Note: the PDK is modified. The flow below ran on IHP SG13G2 with a modified .lib file, in which the cells' delays, pin capacitances and power were randomly rescaled. The results are therefore not those of the original IHP SG13G2. The other PDK files (.lef, .gds, wire RC) are unchanged.

==> src/rtl/bin_to_rns_serial.sv <==
// -----------------------------------------------------------------------------
// bin_to_rns_serial
//   Bit-serial forward converter from DATA_W-bit binary to the residue number
//   system with moduli {M1, M2, M3}. The operand is consumed MSB-first, one bit
//   per clock, so a conversion occupies DATA_W BUSY cycles. Each channel keeps
//   a running residue r and folds in the next bit with r <= (2r+b) mod Mi using
//   a single conditional subtract. Inputs at or above M1*M2*M3 are still
//   converted but flagged on range_err_out.
//
// Ports
//   clk_in        in   clock, rising edge
//   rst_in        in   asynchronous reset, active-high
//   x_in          in   binary operand, sampled only when accepted
//   in_valid_in   in   x_in is valid
//   in_ready_out  out  converter is idle and will accept x_in this cycle
//   r1_out        out  x mod M1 (zero-extended to R1_W)
//   r2_out        out  x mod M2 (zero-extended to R2_W)
//   r3_out        out  x mod M3 (zero-extended to R3_W)
//   range_err_out out  x >= M1*M2*M3, qualified by out_valid_out
//   out_valid_out out  residues valid
//   out_ready_in  in   consumer takes the residues this cycle
//
// All outputs are registers; there is no combinational input-to-output path.
// Output values persist after out_valid_out drops until the next result.
// -----------------------------------------------------------------------------
module bin_to_rns_serial #(
    parameter int DATA_W = 9,
    parameter int M1     = 7,
    parameter int M2     = 8,
    parameter int M3     = 9,
    parameter int R1_W   = 4,
    parameter int R2_W   = 4,
    parameter int R3_W   = 5
) (
    input  logic              clk_in,
    input  logic              rst_in,
    input  logic [DATA_W-1:0] x_in,
    input  logic              in_valid_in,
    output logic              in_ready_out,
    output logic [R1_W-1:0]   r1_out,
    output logic [R2_W-1:0]   r2_out,
    output logic [R3_W-1:0]   r3_out,
    output logic              range_err_out,
    output logic              out_valid_out,
    input  logic              out_ready_in
);

    localparam logic [1:0] ST_IDLE = 2'd0;
    localparam logic [1:0] ST_BUSY = 2'd1;
    localparam logic [1:0] ST_DONE = 2'd2;

    localparam int NCH   = 3;
    localparam int CNT_W = $clog2(DATA_W + 1);
    localparam int RANGE = M1 * M2 * M3;

    function automatic int max3(input int a, input int b, input int c);
        int m;
        m = (a > b) ? a : b;
        return (m > c) ? m : c;
    endfunction

    function automatic int mod_of(input int idx);
        case (idx)
            0:       return M1;
            1:       return M2;
            default: return M3;
        endcase
    endfunction

    // Common accumulator width wide enough for every channel's residue.
    localparam int ACC_W = max3(R1_W, R2_W, R3_W);

    // If the dynamic range does not fit in DATA_W bits, no input can exceed it.
    localparam bit                RANGE_FITS = (RANGE < (1 << DATA_W));
    localparam logic [DATA_W-1:0] RANGE_V    = DATA_W'(RANGE);

    logic [1:0]                  state_reg;
    logic [DATA_W-1:0]           shift_reg;
    logic [CNT_W-1:0]            cnt_reg;
    logic                        err_reg;
    logic [NCH-1:0][ACC_W-1:0]   acc_reg;
    logic [NCH-1:0][ACC_W-1:0]   acc_next;
    logic                        serial_bit;

    assign serial_bit = shift_reg[DATA_W-1];

    // One residue update per channel: t = 2*r + b is just r shifted left with
    // b appended. Since r < Mi, t < 2*Mi, so one conditional subtract suffices.
    // A power-of-two modulus goes through the same logic unchanged.
    generate
        for (genvar gi = 0; gi < NCH; gi++) begin : g_chan
            localparam int              MOD   = mod_of(gi);
            localparam logic [ACC_W:0]  MOD_V = (ACC_W + 1)'(MOD);
            logic [ACC_W:0] t_next;
            logic [ACC_W:0] t_sub;

            assign t_next       = {acc_reg[gi], serial_bit};
            assign t_sub        = t_next - MOD_V;
            assign acc_next[gi] = (t_next >= MOD_V) ? t_sub[ACC_W-1:0]
                                                    : t_next[ACC_W-1:0];
        end
    endgenerate

    always_ff @(posedge clk_in or posedge rst_in) begin
        if (rst_in) begin
            state_reg     <= ST_IDLE;
            shift_reg     <= '0;
            cnt_reg       <= '0;
            err_reg       <= 1'b0;
            acc_reg       <= '0;
            in_ready_out  <= 1'b1;
            out_valid_out <= 1'b0;
            r1_out        <= '0;
            r2_out        <= '0;
            r3_out        <= '0;
            range_err_out <= 1'b0;
        end else begin
            case (state_reg)
                ST_IDLE: begin
                    if (in_valid_in) begin
                        shift_reg    <= x_in;
                        acc_reg      <= '0;
                        cnt_reg      <= CNT_W'(DATA_W);
                        err_reg      <= RANGE_FITS && (x_in >= RANGE_V);
                        in_ready_out <= 1'b0;
                        state_reg    <= ST_BUSY;
                    end
                end

                ST_BUSY: begin
                    shift_reg <= shift_reg << 1;
                    acc_reg   <= acc_next;
                    cnt_reg   <= cnt_reg - 1'b1;
                    // Last bit: publish the freshly folded residues directly.
                    if (cnt_reg == CNT_W'(1)) begin
                        r1_out        <= R1_W'(acc_next[0]);
                        r2_out        <= R2_W'(acc_next[1]);
                        r3_out        <= R3_W'(acc_next[2]);
                        range_err_out <= err_reg;
                        out_valid_out <= 1'b1;
                        state_reg     <= ST_DONE;
                    end
                end

                ST_DONE: begin
                    if (out_ready_in) begin
                        out_valid_out <= 1'b0;
                        in_ready_out  <= 1'b1;
                        state_reg     <= ST_IDLE;
                    end
                end

                default: begin
                    out_valid_out <= 1'b0;
                    in_ready_out  <= 1'b1;
                    state_reg     <= ST_IDLE;
                end
            endcase
        end
    end

endmodule

==> config.mk <==
export PLATFORM = ihp-sg13g2
export DESIGN_NAME = bin_to_rns_serial
export DESIGN_NICKNAME = d
export VERILOG_FILES = /design/src/rtl/bin_to_rns_serial.sv
export SDC_FILE = /design/constraint.sdc
export NUM_CORES = 1
export LEC_CHECK = 0
export ABC_AREA = 0
export ABC_CLOCK_PERIOD_IN_PS = 1200
export BUFFER_PORTS_ARGS = -buffer_cell sg13g2_buf_2
export CORE_MARGIN = 17
export CORE_UTILIZATION = 50
export DETAILED_ROUTE_END_ITERATION = 7
export LIB_FILES = /design/modified/sg13g2_stdcell_typ_1p20V_25C.lib
export PLACE_DENSITY = 0.72
export SETUP_SLACK_MARGIN = 0.3
export SLEW_MARGIN = 25
export SYNTH_ARGS = -nofsm -noshare
export SYNTH_HDL_FRONTEND = slang
export SYNTH_SLANG_ARGS = --single-unit
export TNS_END_PERCENT = 30
==> constraint.sdc <==
create_clock -name clk_in -period 1.2 [get_ports clk_in]
set_input_delay 0.12 -clock clk_in [delete_from_list [all_inputs] [get_ports clk_in]]
set_output_delay 0.12 -clock clk_in [all_outputs]
set_load 0.02 [all_outputs]
==> ihp-sg13g2_excerpts/config.mk <==
# From ihp-sg13g2/config.mk (excerpt)
# The design's config.mk overrides what is set with ?=.
export DONT_USE_CELLS += \
sg13g2_lgcp_1 \
sg13g2_sighold \
sg13g2_slgcp_1 \
sg13g2_dfrbp_2
export IO_PLACER_V ?= Metal2
export IO_PLACER_H ?= Metal3
export CORE_MARGIN ?= 17.5
export PLACE_DENSITY ?= 0.65
export MIN_ROUTING_LAYER    ?= Metal2
export MAX_ROUTING_LAYER    ?= Metal5
==> ihp-sg13g2_excerpts/tech.lef <==
# From ihp-sg13g2/lef/sg13g2_tech.lef (excerpt)
LAYER Metal1
  TYPE ROUTING ;
  DIRECTION HORIZONTAL ;
  PITCH 0.42 ;
  WIDTH 0.16 ;
END Metal1
LAYER Metal2
  TYPE ROUTING ;
  DIRECTION VERTICAL ;
  PITCH 0.48 ;
  WIDTH 0.20 ;
END Metal2
LAYER Metal3
  TYPE ROUTING ;
  DIRECTION HORIZONTAL ;
  PITCH 0.42 ;
  WIDTH 0.20 ;
END Metal3
LAYER Metal4
  TYPE ROUTING ;
  DIRECTION VERTICAL ;
  PITCH 0.48 ;
  WIDTH 0.20 ;
END Metal4
LAYER Metal5
  TYPE ROUTING ;
  DIRECTION HORIZONTAL ;
  PITCH 0.42 ;
  WIDTH 0.20 ;
END Metal5
# From ihp-sg13g2/lef/sg13g2_stdcell.lef (excerpt)
SITE CoreSite
  CLASS CORE ;
  SIZE 0.48 BY 3.78 ;
END CoreSite
==> ihp-sg13g2_excerpts/setRC.tcl <==
# From ihp-sg13g2/setRC.tcl (excerpt)
# Resistance in kohm and capacitance in pF, per um of wire. Final timing uses extracted values instead.
set_layer_rc -layer Metal2 -resistance 2.53519E-03 -capacitance 1.69121E-04
set_layer_rc -layer Metal3 -resistance 1.54329E-03 -capacitance 1.82832E-04
set_layer_rc -layer Metal4 -resistance 6.31424E-04 -capacitance 1.66454E-04
set_layer_rc -layer Metal5 -resistance 6.84051E-04 -capacitance 8.57431E-05
set_wire_rc -signal -resistance 2.07259E-03 -capacitance 1.73072E-04
set_wire_rc -clock -resistance 2.48603E-03 -capacitance 1.44812E-04
==> ihp-sg13g2_excerpts/modified/cells.lib <==
/* modified .lib (not the original values) */
/* Excerpt of the modified library that the flow read. It holds, for a selection of cell families,
   the type with the most total area after synthesis of run 1. Some cells of the worst setup path
   after layout of run 1 are included. Delay tables are given for some arcs of that path, cut to the
   rows and columns near its slews and loads. Of an arc's conditions, only those that set its delay
   on the path are kept. Further tables are examples, with their first few index points only.
   Everything else is left out. */
/* /design/modified/sg13g2_stdcell_typ_1p20V_25C.lib (modified) */
library (sg13g2_stdcell_typ_1p20V_25C) {
  delay_model : table_lookup;
  capacitive_load_unit (1,pf);
  leakage_power_unit : "1pW";
  time_unit : "1ns";
  voltage_unit : "1V";
  nom_voltage : 1.2;
  power_lut_template (POWER_7x7ds1) {
    variable_1 : input_transition_time;
    variable_2 : total_output_net_capacitance;
  }
  lu_table_template (TIMING_DELAY_7x7ds1) {
    variable_1 : input_net_transition;
    variable_2 : total_output_net_capacitance;
  }
  power_lut_template (passive_POWER_7x1ds1) {
    variable_1 : input_transition_time;
  }
  cell (sg13g2_a22oi_1) {
    area : 10.8486;
    cell_leakage_power : 131.922;
    pin (Y) {
      direction : "output";
      function : "!((A1*A2)+(B1*B2))";
      timing () {
        related_pin : "A1";
        timing_sense : negative_unate;
        timing_type : combinational;
        cell_rise (TIMING_DELAY_7x7ds1) {
          index_1 ("0.0186, 0.0966, 0.174");
          index_2 ("0.001, 0.0234, 0.039");
          values ( \
            "0.0427195, 0.146585, 0.217835", \
            "0.0648021, 0.172896, 0.244442", \
            "0.0779339, 0.194797, 0.266983" \
          );
        }
      }
    }
    pin (A1) {
      direction : "input";
      capacitance : 0.00350708;
    }
    pin (A2) {
      direction : "input";
      capacitance : 0.00349813;
    }
    pin (B1) {
      direction : "input";
      capacitance : 0.00343279;
    }
    pin (B2) {
      direction : "input";
      capacitance : 0.00340739;
    }
  }
  cell (sg13g2_and2_1) {
    area : 9.072;
    cell_leakage_power : 70.1811;
    pin (X) {
      direction : "output";
      function : "(A*B)";
      timing () {
        related_pin : "A";
        timing_sense : positive_unate;
        timing_type : combinational;
        cell_rise (TIMING_DELAY_7x7ds1) {
          index_1 ("0.0186, 0.0966, 0.174");
          index_2 ("0.001, 0.0234, 0.039");
          values ( \
            "0.0563529, 0.11482, 0.151967", \
            "0.0837141, 0.143008, 0.180091", \
            "0.101669, 0.161666, 0.198941" \
          );
        }
      }
    }
    pin (A) {
      direction : "input";
      capacitance : 0.00333075;
    }
    pin (B) {
      direction : "input";
      capacitance : 0.00332232;
    }
  }
  cell (sg13g2_buf_1) {
    area : 7.2576;
    pin (X) {
      direction : "output";
      function : "A";
      timing () {
        related_pin : "A";
        timing_sense : positive_unate;
        timing_type : combinational;
        cell_rise (TIMING_DELAY_7x7ds1) {
          index_1 ("0.0966, 0.174, 0.3294");
          index_2 ("0.0234, 0.039, 0.0648");
          values ( \
            "0.10446, 0.135012, 0.185283", \
            "0.119545, 0.15004, 0.200395", \
            "0.141893, 0.17233, 0.222458" \
          );
        }
        cell_fall (TIMING_DELAY_7x7ds1) {
          index_1 ("0.0186, 0.0966, 0.174");
          index_2 ("0.039, 0.0648");
          values ( \
            "0.0999418, 0.140118", \
            "0.123959, 0.164167", \
            "0.138965, 0.17928" \
          );
        }
      }
    }
    pin (A) {
      direction : "input";
      capacitance : 0.00258026;
    }
  }
  cell (sg13g2_buf_4) {
    area : 14.5152;
    cell_leakage_power : 303.619;
    pin (X) {
      direction : "output";
      function : "A";
    }
    pin (A) {
      direction : "input";
      capacitance : 0.00422045;
    }
  }
  cell (sg13g2_dfrbpq_1) {
    area : 48.9888;
    cell_leakage_power : 342.046;
    pin (Q) {
      direction : "output";
      function : "IQ";
      timing () {
        related_pin : "CLK";
        timing_sense : non_unate;
        timing_type : rising_edge;
        cell_fall (TIMING_DELAY_7x7ds1) {
          index_1 ("0.0186, 0.0966");
          index_2 ("0.001, 0.0234");
          values ( \
            "0.106457, 0.144291", \
            "0.132407, 0.170329" \
          );
        }
      }
    }
    pin (CLK) {
      direction : "input";
      capacitance : 0.00288047;
      internal_power () {
        rise_power (passive_POWER_7x1ds1) {
          index_1 ("0.0186, 0.0966, 0.174");
          values ( \
            "0.0157969, 0.0152445, 0.0152823" \
          );
        }
      }
    }
    pin (D) {
      direction : "input";
      capacitance : 0.0014764;
    }
    pin (RESET_B) {
      direction : "input";
      capacitance : 0.00529013;
    }
    ff (IQ,IQN) {
      clear : "RESET_B'";
      clocked_on : "CLK";
      next_state : "D";
    }
  }
  cell (sg13g2_inv_1) {
    area : 5.4432;
    cell_leakage_power : 59.223;
    pin (Y) {
      direction : "output";
      function : "!(A)";
      timing () {
        related_pin : "A";
        timing_sense : negative_unate;
        timing_type : combinational;
        cell_rise (TIMING_DELAY_7x7ds1) {
          index_1 ("0.0186, 0.0966, 0.174");
          index_2 ("0.001, 0.0234, 0.039");
          values ( \
            "0.020976, 0.0865948, 0.1307", \
            "0.0406301, 0.129927, 0.175789", \
            "0.0504485, 0.164251, 0.215462" \
          );
        }
      }
    }
    pin (A) {
      direction : "input";
      capacitance : 0.0029248;
    }
  }
  cell (sg13g2_mux2_1) {
    area : 18.144;
    cell_leakage_power : 236.485;
    pin (X) {
      direction : "output";
      function : "(!S*A0)+(S*A1)";
      timing () {
        related_pin : "A0";
        timing_sense : positive_unate;
        timing_type : combinational;
        cell_rise (TIMING_DELAY_7x7ds1) {
          index_1 ("0.0186, 0.0966, 0.174");
          index_2 ("0.001, 0.0234, 0.039");
          values ( \
            "0.0536561, 0.101618, 0.131766", \
            "0.0777754, 0.125964, 0.156177", \
            "0.0941884, 0.142983, 0.173293" \
          );
        }
      }
    }
    pin (A0) {
      direction : "input";
      capacitance : 0.00342008;
    }
    pin (A1) {
      direction : "input";
      capacitance : 0.00354807;
    }
    pin (S) {
      direction : "input";
      capacitance : 0.00621188;
    }
  }
  cell (sg13g2_nand2_1) {
    area : 7.2576;
    cell_leakage_power : 41.4353;
    pin (Y) {
      direction : "output";
      function : "!(A*B)";
      timing () {
        related_pin : "B";
        timing_sense : negative_unate;
        timing_type : combinational;
        cell_fall (TIMING_DELAY_7x7ds1) {
          index_1 ("0.0186, 0.0966, 0.174");
          index_2 ("0.001, 0.0234");
          values ( \
            "0.0315548, 0.115358", \
            "0.053725, 0.148554", \
            "0.0665741, 0.176723" \
          );
        }
      }
      internal_power () {
        related_pin : "B";
        rise_power (POWER_7x7ds1) {
          index_1 ("0.0186, 0.0966, 0.174");
          index_2 ("0.001, 0.0234");
          values ( \
            "0.00163043, 0.00175375", \
            "0.00150292, 0.00163996", \
            "0.00160016, 0.00158842" \
          );
        }
      }
    }
    pin (A) {
      direction : "input";
      capacitance : 0.00328996;
    }
    pin (B) {
      direction : "input";
      capacitance : 0.00339506;
    }
  }
  cell (sg13g2_nor2_1) {
    area : 7.2576;
    cell_leakage_power : 43.9495;
    pin (Y) {
      direction : "output";
      function : "!(A+B)";
      timing () {
        related_pin : "A";
        timing_sense : negative_unate;
        timing_type : combinational;
        cell_rise (TIMING_DELAY_7x7ds1) {
          index_1 ("0.0186, 0.0966, 0.174");
          index_2 ("0.001, 0.0234");
          values ( \
            "0.0444648, 0.183292", \
            "0.0695472, 0.216282", \
            "0.0831761, 0.245068" \
          );
        }
      }
    }
    pin (A) {
      direction : "input";
      capacitance : 0.00343597;
    }
    pin (B) {
      direction : "input";
      capacitance : 0.00329854;
    }
  }
  cell (sg13g2_o21ai_1) {
    area : 9.072;
    cell_leakage_power : 64.5864;
    pin (Y) {
      direction : "output";
      function : "!((A1+A2)*B1)";
      timing () {
        related_pin : "B1";
        timing_sense : negative_unate;
        timing_type : combinational;
        when : "(!A1 * A2)";
        cell_rise (TIMING_DELAY_7x7ds1) {
          index_1 ("0.0186, 0.0966");
          index_2 ("0.001, 0.0234, 0.039");
          values ( \
            "0.0178237, 0.0706268, 0.106183", \
            "0.0339946, 0.100134, 0.136463" \
          );
        }
      }
      internal_power () {
        related_pin : "B1";
        rise_power (POWER_7x7ds1) {
          index_1 ("0.0186, 0.0966, 0.174");
          index_2 ("0.001, 0.0234, 0.039");
          values ( \
            "0.00193328, 0.00251954, 0.00251084", \
            "0.0017582, 0.0022501, 0.00229459", \
            "0.00192746, 0.00208497, 0.00224063" \
          );
        }
      }
    }
    pin (A1) {
      direction : "input";
      capacitance : 0.0034727;
    }
    pin (A2) {
      direction : "input";
      capacitance : 0.00344082;
    }
    pin (B1) {
      direction : "input";
      capacitance : 0.00330592;
    }
  }
  cell (sg13g2_or3_1) {
    area : 12.7008;
    cell_leakage_power : 131.677;
    pin (X) {
      direction : "output";
      function : "(A+B+C)";
      timing () {
        related_pin : "A";
        timing_sense : positive_unate;
        timing_type : combinational;
        cell_rise (TIMING_DELAY_7x7ds1) {
          index_1 ("0.0186, 0.0966, 0.174");
          index_2 ("0.001, 0.0234, 0.039");
          values ( \
            "0.0664931, 0.136163, 0.181184", \
            "0.108605, 0.178681, 0.223661", \
            "0.137236, 0.208437, 0.253378" \
          );
        }
      }
    }
    pin (A) {
      direction : "input";
      capacitance : 0.00295742;
    }
    pin (B) {
      direction : "input";
      capacitance : 0.0028815;
    }
    pin (C) {
      direction : "input";
      capacitance : 0.00273951;
    }
  }
  cell (sg13g2_xnor2_1) {
    area : 14.5152;
    cell_leakage_power : 128.546;
    pin (Y) {
      direction : "output";
      function : "!(A^B)";
      timing () {
        related_pin : "A";
        timing_sense : non_unate;
        timing_type : combinational;
        cell_rise (TIMING_DELAY_7x7ds1) {
          index_1 ("0.0186, 0.0966, 0.174");
          index_2 ("0.001, 0.0234");
          values ( \
            "0.0451488, 0.154724", \
            "0.0680084, 0.181424", \
            "0.0822092, 0.204485" \
          );
        }
      }
    }
    pin (A) {
      direction : "input";
      capacitance : 0.00725211;
    }
    pin (B) {
      direction : "input";
      capacitance : 0.00656392;
    }
  }
}
Results with the modified .lib:
After elaboration in Yosys (flattened, before gate mapping) --
Cells that the tools add are included.
Word-level totals: word-level logic and storage cells 56, register bits after elaboration 47
Operators by class: reduce and logical (&&, ||, !) cells 8, multiplexer cells 19, add/subtract/negate cells 4, $lt $le $gt $ge 4, bitwise operators 2, equal/unequal tests 6
Operators by type and width (count):
- $pmux 15 s2 | 1
- $pmux 9 s2 | 1
- $mux 15 | 1
- $mux 5 | 3
- $ge 6x4->1 const B | 2
- $sub 5x4->5 const B | 2
- $ge 9x9->1 const B | 1
- $mux 9 | 1
- $reduce_and 3->1 | 3
- $pmux 4 s2 | 1
- $ge 6x3->1 const B | 1
- $mux 2 | 3
- $ne 2x2->1 const B | 3
- $pmux 1 s3 | 2
- $pmux 2 s3 | 1
- $reduce_and 2->1 | 3
- $sub 5x3->5 const B | 1
- $eq 4x1->1 const B | 1
- $mux 1 | 4
- $mux 4 | 1
- $sub 4x1->4 const B | 1
- $eq 2x1->1 const B | 1
- $eq 2x2->1 const B | 1
- $logic_not 2->1 | 1
- other kinds (2) | 3

Logic depth before layout (Yosys ltp) --
Gate-level depths: netlist of run 1.
depth after elaboration 3, depth in mapped cells 7, depth with buffers taken out 4

Worst setup path after synthesis of run 1 --
No wires, ideal clock.
path kind flip-flop to flip-flop, start reg cnt_reg[1], end reg r2_out[3], cell stages (with the launch flop) 6, path buffers 2, clock period less this slack 0.692 ns, path slack 0.508 ns, arrival 0.612 ns, cell sequence dfrbpq_1 or2_1 or3_1 buf_4 buf_4 a21o_1
On the way: longest elaborated chain between the ends 2
Ends and longest elaborated chain:
- start, declared | line 79 | logic [CNT_W-1:0] cnt_reg;
- start signal, assigned | line 123 | cnt_reg <= CNT_W'(DATA_W);
- start signal, assigned | line 133 | cnt_reg <= cnt_reg - 1'b1;
- $eq 4x1->1 | line 135 | if (cnt_reg == CNT_W'(1)) begin
- $reduce_and 2->1 (no line)
- end signal, assigned | line 137 | r2_out <= R2_W'(acc_next[1]);
- end, declared | line 41 | output logic [R2_W-1:0] r2_out,
Every way passes these cells. A chain may end at the register's enable or synchronous reset.

Final worst setup path of run 1 --
start reg state_reg[0], end reg shift_reg[7]
On the way: longest elaborated chain between the ends 3
Ends and longest elaborated chain:
- start, declared | line 77 | logic [1:0] state_reg;
- start signal, assigned | line 106 | state_reg <= ST_IDLE;
- start signal, assigned | line 126 | state_reg <= ST_BUSY;
- start signal, assigned | line 141 | state_reg <= ST_DONE;
- $eq 2x1->1 / $logic_not 2->1 (equally long branches) | line 118 | case (state_reg)
- $reduce_bool 2->1 (no line) / $ne 2x2->1 (equally long branches)
- $reduce_and 2->1 (no line)
- end signal, assigned | line 121 | shift_reg <= x_in;
- end signal, assigned | line 131 | shift_reg <= shift_reg << 1;
- end, declared | line 78 | logic [DATA_W-1:0] shift_reg;
Parallel ways exist; a longest one is shown, timed or not.

Use of the excerpt's cells after synthesis of run 1 --
Cells by type:
- dfrbpq_1 | count 47, area 2302.5 um2
- o21ai_1 | count 38, area 344.7 um2
- nand2_1 | count 32, area 232.2 um2
- a22oi_1 | count 18, area 195.3 um2
- mux2_1 | count 5, area 90.7 um2
- nor2_1 | count 10, area 72.6 um2
- inv_1 | count 13, area 70.8 um2
- or3_1 | count 4, area 50.8 um2
- buf_4 | count 3, area 43.5 um2
- buf_1 | count 4, area 29.0 um2
- and2_1 | count 2, area 18.1 um2
- xnor2_1 | count 1, area 14.5 um2
- other types (17) | count 46, area 482.6 um2
- all cells | count 223, area 3947.5 um2

Worst setup path after layout of run 1, arc by arc --
Extracted parasitics: loads include the wires, and delays are computed at the effective capacitance, not at the whole load.
Start of the path: path kind flip-flop to flip-flop, clock arrival at the launching flip-flop 0.1536 ns
Arc by arc:
- dfrbpq_1 | timing arc CLK -> Q, edge in and out rise -> fall, input wire delay 0.0000 ns, input slew 0.0311 ns, output load 0.0190 pF, cell delay 0.1409 ns, output arrival 0.2945 ns
- buf_1 | timing arc A -> X, edge in and out fall -> fall, input wire delay 0.0002 ns, input slew 0.0456 ns, output load 0.0412 pF, cell delay 0.1112 ns, output arrival 0.4058 ns
- o21ai_1 | timing arc A1 -> Y, edge in and out fall -> rise, input wire delay 0.0005 ns, input slew 0.0927 ns, output load 0.0370 pF, cell delay 0.2364 ns, output arrival 0.6427 ns
- buf_1 | timing arc A -> X, edge in and out rise -> rise, input wire delay 0.0003 ns, input slew 0.2615 ns, output load 0.0428 pF, cell delay 0.1693 ns, output arrival 0.8122 ns
- nand2_1 | timing arc B -> Y, edge in and out rise -> fall, input wire delay 0.0015 ns, input slew 0.1263 ns, output load 0.0042 pF, cell delay 0.0729 ns, output arrival 0.8866 ns
- o21ai_1 | timing arc B1 -> Y, edge in and out fall -> rise, input wire delay 0.0000 ns, input slew 0.0422 ns, output load 0.0034 pF, cell delay 0.0287 ns, output arrival 0.9154 ns
End of the path: arrival 0.9154 ns, data required time 1.2691 ns, path slack 0.3537 ns

Results with the modified .lib:
==> results of run 1 <==
==> area by class of cell <==
type                       instances  area, um^2
clock buffer                      10         140
inverter                          13        72.6
multi-input combinational        152        1450
fill                             423        3280
sequential                        47        2300
timing repair buffer              52         432
==> what timing repair did <==
action,CTS,global route
setup buffers,0,5
setup endpoints to repair,10,30
pin swaps,0,1
gates resized for setup,1,0
==> synthesized netlist by cell type, drive strengths merged (5+ instances only) <==
library cell  instances  area (um^2)
a21oi                 7         63.5
buf                  11          123
inv                  13         70.8
nor3                 10          105
o21ai                38          345
nand2                33          243
nor2b                 6         58.1
mux2                  5         90.7
a22oi                18          195
dfrbpq               47         2300
nor2                 10         72.6
==> routing by layer <==
metal,wire (um),vias to the layer above
Metal4,193,2
Metal2,3310,769
Metal5,23,-
Metal3,2740,33
Metal1,-,919
==> per-stage QoR <==
step                hold slack (ns)  power, uW   util  setup slack (ns)
floorplan                     0.186       5910      -             0.508
global placement              0.191       6380  0.550             0.309
detailed placement            0.195       6410  0.550             0.293
CTS                          0.0836       7110  0.568             0.310
global route                 0.0865       7440  0.573             0.265
finish                       0.0931       7090  0.573             0.354
==> worst min-delay path: cells and delay by family <==
kind	cells	cell delay, ns
buffers and inverters	2	0.07
AOI/OAI and AO/OA	1	0.04
==> worst paths after layout <==
check | to | slack, ns | start | cells past startpoint
setup / recovery | shift_reg[7] | 0.35 | state_reg[0] | 5
hold / removal | shift_reg[0] | 0.09 | x_in[0] | 3
setup reg to reg | shift_reg[7] | 0.35 | state_reg[0] | 5
hold reg to reg | r1_out[1] | 0.20 | r1_out[1] | 2
max in group asynchronous | r3_out[3] | 0.72 | rst_in | 4
min in group asynchronous | state_reg[0] | 0.18 | rst_in | 2
==> kinds of logic after synthesis <==
logic type / after synthesis / synth area share
multiplexers: 5 / 0.0230
AND/OR/NAND/NOR: 79 / 0.175
flip-flops: 47 / 0.583
AO/OA/AOI/OAI: 67 / 0.166
XOR/XNOR: 1 / 0.00368
buffers and inverters: 24 / 0.0492
==> power groups by stage <==
| stage | combinational [uW] | clock (uW) | sequential [uW] |
|---|---|---|---|
| after global routing | 2020 | 785 | 4640 |
| after CTS | 1800 | 725 | 4590 |
| after global placement | 1770 | 0 | 4610 |
| after floorplan | 1230 | 0 | 4680 |
| after detailed placement | 1800 | 0 | 4610 |
| final | 1800 | 702 | 4590 |
==> flow_metrics.py, run 1 <==
metrics = {
    "drt": {
        "drtIter0Drc": 97,
        "wirelength_um": 6260,
        "postRouteAntennaNets": 0,
        "firstDrtPassIters": 4,
        "via_count": 1723,
        "drc": 0,
        "wire_per_inst_um": 22.9,
        "routed_via_density": 6.29,
    },
    "finish": {
        "final_area_um2": 4400,
        "mostFrequentLayoutCells": "dfrbpq_1 (47), o21ai_1 (38), nand2_1 (32), buf_2 (31), buf_1 (22)",
        "final_common_cell": "dfrbpq_1",
        "diodes": 0,
        "final_cells": 274,
        "drive_gt1_frac": 0.175,
        "layout.nets": 288,
        "area_growth_pct": 11.4,
        "largest_reg_flops": 15,
    },
    "sta": {
        "tightest_slew_ns": 0.261,
        "fin_crit_ns": 0.846,
        "tns_ns": 0,
        "setup_viol": 0,
        "fmax_mhz": 1180,
        "rsz0062_at_grt": "yes",
        "slew_headroom": 0.896,
        "drv_slew": 0,
        "hold_viol": 0,
        "drv_fanout": 0,
        "clock_skew_ns": 0.00192,
        "timing.final.crit_share": 0.705,
    },
    "critical_path": {
        "worstPathArrival_ns": 0.92,
        "path_cells": "buf_1 > o21ai_1 > buf_1 > nand2_1 > o21ai_1",
        "path_buf_inv": 2,
        "worst-setup-path-type": "flop to flop",
        "startpoint_type": "flop",
        "cp_max_fo": 8,
        "worstSetupEndpointType": "flop",
        "cpMaxStageDelayCell": "o21ai_1",
        "crit_family": "buffers and inverters",
        "worst_path_largest_cell_delay_ns": 0.24,
        "cp.required_ns": 1.27,
    },
    "global_route": {
        "gr-max-usage-layer": "Metal2",
        "grt_antenna_before_repair": 0,
        "grt_max_degree": 9,
        "metal2_usage": 0.163,
        "gr-usage-all-layers": 0.0600,
        "grt-ovfl-total": 0,
        "use_metal3": 0.0869,
        "grtUsagemetal4": 0,
        "grt_pass1_vias": 1717,
        "grt_first_pass_wirelength_um": 10300,
    },
    "floorplan": {
        "die_x_um": 123,
        "dieArea_um2": 15100,
        "core_um2": 7680,
        "die_h_um": 123,
        "nWellTaps": 0,
        "io_pins": 29,
        "start_util": 0.514,
        "num_rows": 23,
    },
    "yosys": {
        "synth_cells": 223,
        "synth_cell_types": 29,
        "ys_ff_latch": 47,
        "syn_area_um2": 3950,
        "avgSynthCellArea_um2": 17.7,
        "synth-main-ff-cell": "dfrbpq_1",
        "yosys_warnings": 1,
        "synth_fp_nets": 236,
        "ys_seq_area_frac": 0.583,
    },
    "placement": {
        "dp_cells": 259,
        "dpl-instance-area_um2": 4220,
        "dp_hpwl_um": 4700,
        "io_buffers": 28,
        "place.gp.congestion": 0.500,
    },
    "clocking": {
        "clock-sinks": 47,
        "path_clk_slew_ns": 0.03,
        "numCtsBuffers": 9,
        "tritoncts": "done",
        "htreeDepth": 3,
        "cts-root-buf": "buf_4",
        "clk_path_buf_depth": 2,
        "insertion_delay_ns": 0.15,
        "holdBufCountCts": 0,
    },
    "power_and_ir_drop": {
        "p_per_area_nw_per_um2": 1610,
        "p_leak_uw": 0.126,
        "power_frac_comb": 0.254,
        "internal_power_uw": 5450,
        "power_switching_share": 0.232,
        "pwr-share-seq": 0.647,
        "ir_worst_vdd_uv": 10200,
        "clock_power_share": 0.099,
        "switchingPower_uw": 1640,
    },
    "job": {
        "cap_violations": 0,
    },
    "run_status": {
        "run_status": "complete, no violations",
    },
    "worst_hold_path": {
        "hp-class": "input port to flop",
    },
}
(Power assumes the default switching activity.)
==> inputs of run 2 (changes only) <==
--- a/config.mk
+++ b/config.mk
@@ -6,7 +6,7 @@
 export NUM_CORES = 1
 export LEC_CHECK = 0
 export ABC_AREA = 0
-export ABC_CLOCK_PERIOD_IN_PS = 1200
+export ABC_CLOCK_PERIOD_IN_PS = 900
 export BUFFER_PORTS_ARGS = -buffer_cell sg13g2_buf_2
 export CORE_MARGIN = 17
 export CORE_UTILIZATION = 50
==> constraint.sdc (replaced) <==
create_clock -name clk_in -period 0.9 [get_ports clk_in]
set_input_delay 0.09 -clock clk_in [delete_from_list [all_inputs] [get_ports clk_in]]
set_output_delay 0.09 -clock clk_in [all_outputs]
set_load 0.02 [all_outputs]
Results with the modified .lib:
==> run 2 against run 1 <==
Maximum frequency grew 20%. Utilization is 5.2 points higher. Clock power increased by 34%. Critical endpoint is now acc_reg[8].
==> flow_metrics.py, run 2 (synthesis gave the netlist of run 1 again) <==
metrics = {
    "power_and_ir_drop": {
        "ir_worst_vdd_uv": 17400,
        "internal_power_uw": 7740,
        "p_leak_uw": 0.121,
        "pwr-share-seq": 0.609,
        "p_per_area_nw_per_um2": 2120,
        "power_switching_share": 0.237,
        "power_frac_comb": 0.298,
        "power_uw": 10200,
        "switchingPower_uw": 2410,
        "clock_power_share": 0.093,
    },
    "finish": {
        "layout.nets": 320,
        "final_util": 0.625,
        "largest_reg_flops": 15,
        "seq_area_um2": 2320,
        "drive_gt1_frac": 0.265,
        "area_growth_pct": 21.5,
        "final_area_um2": 4800,
        "mostFrequentLayoutCells": "buf_1 (39), o21ai_1 (38), buf_2 (38), dfrbpq_1 (35), nand2_1 (32)",
        "fill_cells": 399,
        "final_common_cell": "buf_1",
        "diodes": 0,
        "multiInputGateArea_um2": 1480,
    },
    "placement": {
        "dpl-instance-area_um2": 4300,
        "io_buffers": 28,
        "dp_hpwl_um": 4990,
        "place.gp.congestion": 0.496,
    },
    "sta": {
        "rsz0062_at_grt": "yes",
        "drv_slew": 0,
        "clock_skew_ns": 0.00457,
        "fmax_mhz": 1420,
        "tightest_slew_ns": 0.174,
        "slew_headroom": 0.931,
        "whs_ns": 0.0618,
        "fin_crit_ns": 0.704,
        "tns_ns": 0,
        "hold_viol": 0,
        "timing.final.crit_share": 0.782,
        "setup_viol": 0,
        "drv_fanout": 0,
    },
    "critical_path": {
        "cp.required_ns": 0.98,
        "reg2reg_depth": 6,
        "worst-setup-path-type": "flop to flop",
        "startpoint_type": "flop",
        "rrSetupSlack_ns": 0.20,
        "r2r-start": "state_reg[1]",
        "worstPathArrival_ns": 0.78,
        "worstSetupEndpointType": "flop",
        "r2r-end": "acc_reg[8]",
        "cp_max_fo": 7,
    },
    "run_status": {
        "run_status": "complete, no violations",
    },
    "clocking": {
        "insertion_delay_ns": 0.16,
        "htreeDepth": 3,
        "clk_path_buf_depth": 2,
        "clock-sinks": 47,
        "numCtsBuffers": 9,
        "tritoncts": "done",
        "path_clk_slew_ns": 0.03,
        "cts-root-buf": "buf_4",
    },
    "global_route": {
        "grt_max_degree": 9,
        "grt_pass1_vias": 1820,
        "gr-usage-all-layers": 0.0622,
        "grt_antenna_before_repair": 0,
        "grt-ovfl-total": 0,
        "grt_first_pass_wirelength_um": 10900,
    },
    "floorplan": {
        "die_x_um": 123,
        "nWellTaps": 0,
        "start_util": 0.514,
        "core_um2": 7680,
        "num_rows": 23,
        "io_pins": 29,
        "dieArea_um2": 15100,
        "die_h_um": 123,
    },
    "drt": {
        "via_count": 1853,
        "drc": 0,
        "wire_per_inst_um": 22.7,
        "wirelength_um": 6940,
        "firstDrtPassIters": 4,
        "routed_via_density": 6.06,
        "postRouteAntennaNets": 0,
        "drtIter0Drc": 118,
    },
    "job": {
        "cap_violations": 0,
    },
    "worst_hold_path": {
        "hold_path_end": "shift_reg[0]",
        "min_from": "x_in[0]",
        "hp-class": "input port to flop",
        "hold_path_depth": 3,
    },
}
[run 2: power groups by stage]
stage	clock network, uW	logic (uW)	registers, uW
2_1_floorplan	0	1670	6240
3_3_place_gp	0	2410	6170
3_5_place_dp	0	2450	6190
4_1_cts	965	2590	6170
5_1_grt	1040	3320	6250
6_report	944	3030	6180
[run 2: metal layers]
metal	share of wire	global-route usage	wire length, um
Metal5	0	0	0
Metal4	0.016	0	109
Metal3	0.45	0.0970	3110
Metal2	0.54	0.160	3720
[run 2: what timing repair did]
action,in CTS,in global routing
pin swaps,5,12
hold buffers,0,0
endpoints found under the setup margin,43,45
resized for setup,14,27
hold endpoints to repair,0,0
setup buffers,6,22
[run 2: stage by stage]
| step | worst slack, ns | std cells |
|---|---|---|
| after CTS | 0.192 | 284 |
| after detailed placement | 0.134 | 268 |
| after global placement | 0.149 | 268 |
| after global routing | 0.169 | 306 |
| after floorplan | 0.217 | 223 |
| final | 0.196 | 306 |
[run 2: critical path, cell delays in order (launching register included)]
cell      delay [ns]
dfrbpq_2        0.13
nand2b_2        0.09
buf_1           0.05
buf_4           0.06
buf_8           0.06
nor3_1          0.15
a21o_1          0.09
[run 2: cell type report]
type,instances,share of cell area
clock buffer,10,0.0291
multi-input combinational,152,0.309
inverter,13,0.0182
timing repair buffer,84,0.159
sequential,47,0.485
[run 2: how the worst max path moves through the flow]
stage / slack (ns) / cells past startpoint / start / endpoint
2_1_floorplan: 0.22 / 5 / state_reg[1] / r2_out[3]
3_3_place_gp: 0.15 / 5 / state_reg[1] / r2_out[3]
3_5_place_dp: 0.13 / 5 / state_reg[1] / r2_out[3]
4_1_cts: 0.19 / 5 / cnt_reg[2] / r2_out[3]
5_1_grt: 0.17 / 6 / state_reg[1] / acc_reg[8]
6_report: 0.20 / 6 / state_reg[1] / acc_reg[8]
==> inputs of run 3 (changes only) <==
--- a/config.mk
+++ b/config.mk
@@ -6,7 +6,7 @@
 export NUM_CORES = 1
 export LEC_CHECK = 0
 export ABC_AREA = 0
-export ABC_CLOCK_PERIOD_IN_PS = 900
+export ABC_CLOCK_PERIOD_IN_PS = 800
 export BUFFER_PORTS_ARGS = -buffer_cell sg13g2_buf_2
 export CORE_MARGIN = 17
 export CORE_UTILIZATION = 50
==> constraint.sdc (replaced) <==
create_clock -name clk_in -period 0.8 [get_ports clk_in]
set_input_delay 0.08 -clock clk_in [delete_from_list [all_inputs] [get_ports clk_in]]
set_output_delay 0.08 -clock clk_in [all_outputs]
set_load 0.02 [all_outputs]
Results with the modified .lib:
==> run 3 against run 2 <==
Largest power group unchanged. Flip-flop and latch count is the same. Clock power grew 15%. Non-clock buffer count grew 2. Via count grew 1.8%. Critical path type unchanged. Clock-buffer cell count is the same.
==> flow_metrics.py, run 3 (synthesis gave the netlist of run 1 again) <==
metrics = {
    "run_status": {
        "run_status": "complete, no violations",
    },
    "sta": {
        "tightest_slew_ns": 0.166,
        "clock_skew_ns": 0.00381,
        "rsz0062_at_grt": "yes",
        "drv_slew": 0,
        "fin_crit_ns": 0.724,
        "fmax_mhz": 1380,
        "setup_viol": 0,
        "timing.final.crit_share": 0.905,
        "drv_fanout": 0,
        "hold_viol": 0,
        "slew_headroom": 0.934,
        "whs_ns": 0.0503,
        "tns_ns": 0,
    },
    "placement": {
        "dpl-instance-area_um2": 4350,
        "dp_cells": 274,
        "io_buffers": 28,
        "dp_hpwl_um": 5040,
        "place.gp.congestion": 0.496,
    },
    "finish": {
        "fill_cells": 394,
        "final_cells": 308,
        "layout.nets": 322,
        "final_common_cell": "buf_2",
        "area_growth_pct": 23.3,
        "final_area_um2": 4870,
        "mostFrequentLayoutCells": "buf_2 (42), o21ai_1 (38), dfrbpq_1 (36), buf_1 (35), nand2_1 (25)",
        "largest_reg_flops": 15,
        "drive_gt1_frac": 0.302,
        "diodes": 0,
    },
    "critical_path": {
        "crit_family": "simple AND/OR/NAND/NOR gates",
        "worst_path_largest_cell_delay_ns": 0.18,
        "cp_max_fo": 2,
        "critPathLaunch": "cnt_reg[2]",
        "worst-setup-path-type": "flop to flop",
        "r2r-start": "cnt_reg[2]",
        "worstSetupEndpointType": "flop",
        "startpoint_type": "flop",
        "worstPathArrival_ns": 0.80,
        "path_cells": "buf_2 > or3_1 > nor3_2 > xnor2_1 > nand2_1",
        "cpMaxStageDelayCell": "or3_1",
        "cp.required_ns": 0.88,
        "path_buf_inv": 1,
    },
    "clocking": {
        "htreeDepth": 3,
        "path_clk_slew_ns": 0.03,
        "cts-root-buf": "buf_4",
        "tritoncts": "done",
        "clk_path_buf_depth": 2,
        "holdBufCountCts": 0,
        "clock-sinks": 47,
        "numCtsBuffers": 9,
        "insertion_delay_ns": 0.16,
    },
    "drt": {
        "via_count": 1887,
        "wirelength_um": 7150,
        "wire_per_inst_um": 23.2,
        "routed_via_density": 6.13,
        "dr_wl_metal4_um": 244,
        "wl_metal3_um": 3030,
        "wl_metal2_um": 3880,
        "drtIter0Drc": 159,
        "drc": 0,
        "postRouteAntennaNets": 0,
        "firstDrtPassIters": 4,
    },
    "worst_hold_path": {
        "min_from": "x_in[0]",
        "hp-class": "input port to flop",
    },
    "power_and_ir_drop": {
        "pwr-share-seq": 0.598,
        "power_uw": 11600,
        "power_switching_share": 0.239,
        "clock_power_share": 0.094,
        "ir_worst_vdd_uv": 25600,
        "power_frac_comb": 0.308,
        "p_per_area_nw_per_um2": 2380,
        "switchingPower_uw": 2770,
        "p_leak_uw": 0.120,
        "internal_power_uw": 8810,
    },
    "floorplan": {
        "start_util": 0.514,
        "core_um2": 7680,
        "die_h_um": 123,
        "num_rows": 23,
        "io_pins": 29,
        "die_x_um": 123,
        "nWellTaps": 0,
        "dieArea_um2": 15100,
    },
    "global_route": {
        "grt_pass1_vias": 1839,
        "grt_antenna_before_repair": 0,
        "grt-ovfl-total": 0,
        "grt_first_pass_wirelength_um": 11300,
        "gr-usage-all-layers": 0.0665,
        "grt_max_degree": 9,
    },
    "job": {
        "cap_violations": 0,
    },
}
## run 3: changes by cell type in the layout (fill, tap and decap cells not counted), moves of 2 or more
cell and delta:
nand2_1 -7, nand2_2 +7, buf_1 -4, buf_2 +4, buf_8 +2, nor2b_1 -2
nor2b_2 +2, nor3_1 +2, nor3_2 -2
## run 3: layout make-up
type | instances | area [um^2] | area share
clock buffer | 10 | 140 | 0.0287
inverter | 13 | 81.6 | 0.0168
multi-input combinational | 152 | 1510 | 0.309
sequential | 47 | 2320 | 0.477
timing repair buffer | 86 | 816 | 0.168
## run 3: metal layers
| metal | vias up | track usage | share of wire |
|---|---|---|---|
| Metal5 | - | 0 | 0 |
| Metal4 | 0 | 0.00124 | 0.034 |
| Metal3 | 50 | 0.0968 | 0.42 |
| Metal2 | 849 | 0.179 | 0.54 |
| Metal1 | 988 | - | - |
## run 3: path summary, 6_finish.rpt
path	to	slack, ns	cells after the start
setup / recovery	cnt_reg[3]	0.08	5
hold / removal	shift_reg[0]	0.05	3
setup reg to reg	cnt_reg[3]	0.08	5
hold reg to reg	r3_out[1]	0.20	2
max in group asynchronous	shift_reg[0]	0.44	4
min in group asynchronous	acc_reg[5]	0.06	2
## run 3: power groups by stage
stage / sequential, uW / combinational [uW] / clock, uW
floorplan: 7020 / 1880 / 0
global placement: 6910 / 2780 / 0
detailed placement: 6930 / 2850 / 0
CTS: 6930 / 3420 / 1100
global route: 7010 / 3910 / 1190
finish: 6930 / 3560 / 1090
## run 3: repair_timing
| item | in CTS | in global routing |
|---|---|---|
| endpoints found under the setup margin | 47 | 48 |
| resized for setup | 45 | 6 |
| pin swaps | 13 | 9 |
| setup buffers | 18 | 6 |
## run 3: through the flow
step | worst slack, ns | util
5_1_grt | 0.0425 | 0.634
2_1_floorplan | 0.117 | -
3_3_place_gp | 0.0605 | 0.566
4_1_cts | 0.0678 | 0.624
6_report | 0.0758 | 0.634
3_5_place_dp | 0.0437 | 0.566
## run 3: worst register-to-register path, stage by stage (launching register included)
cell	delay (ns)
dfrbpq_2	0.13
buf_2	0.05
or3_1	0.18
nor3_2	0.14
xnor2_1	0.10
nand2_1	0.04
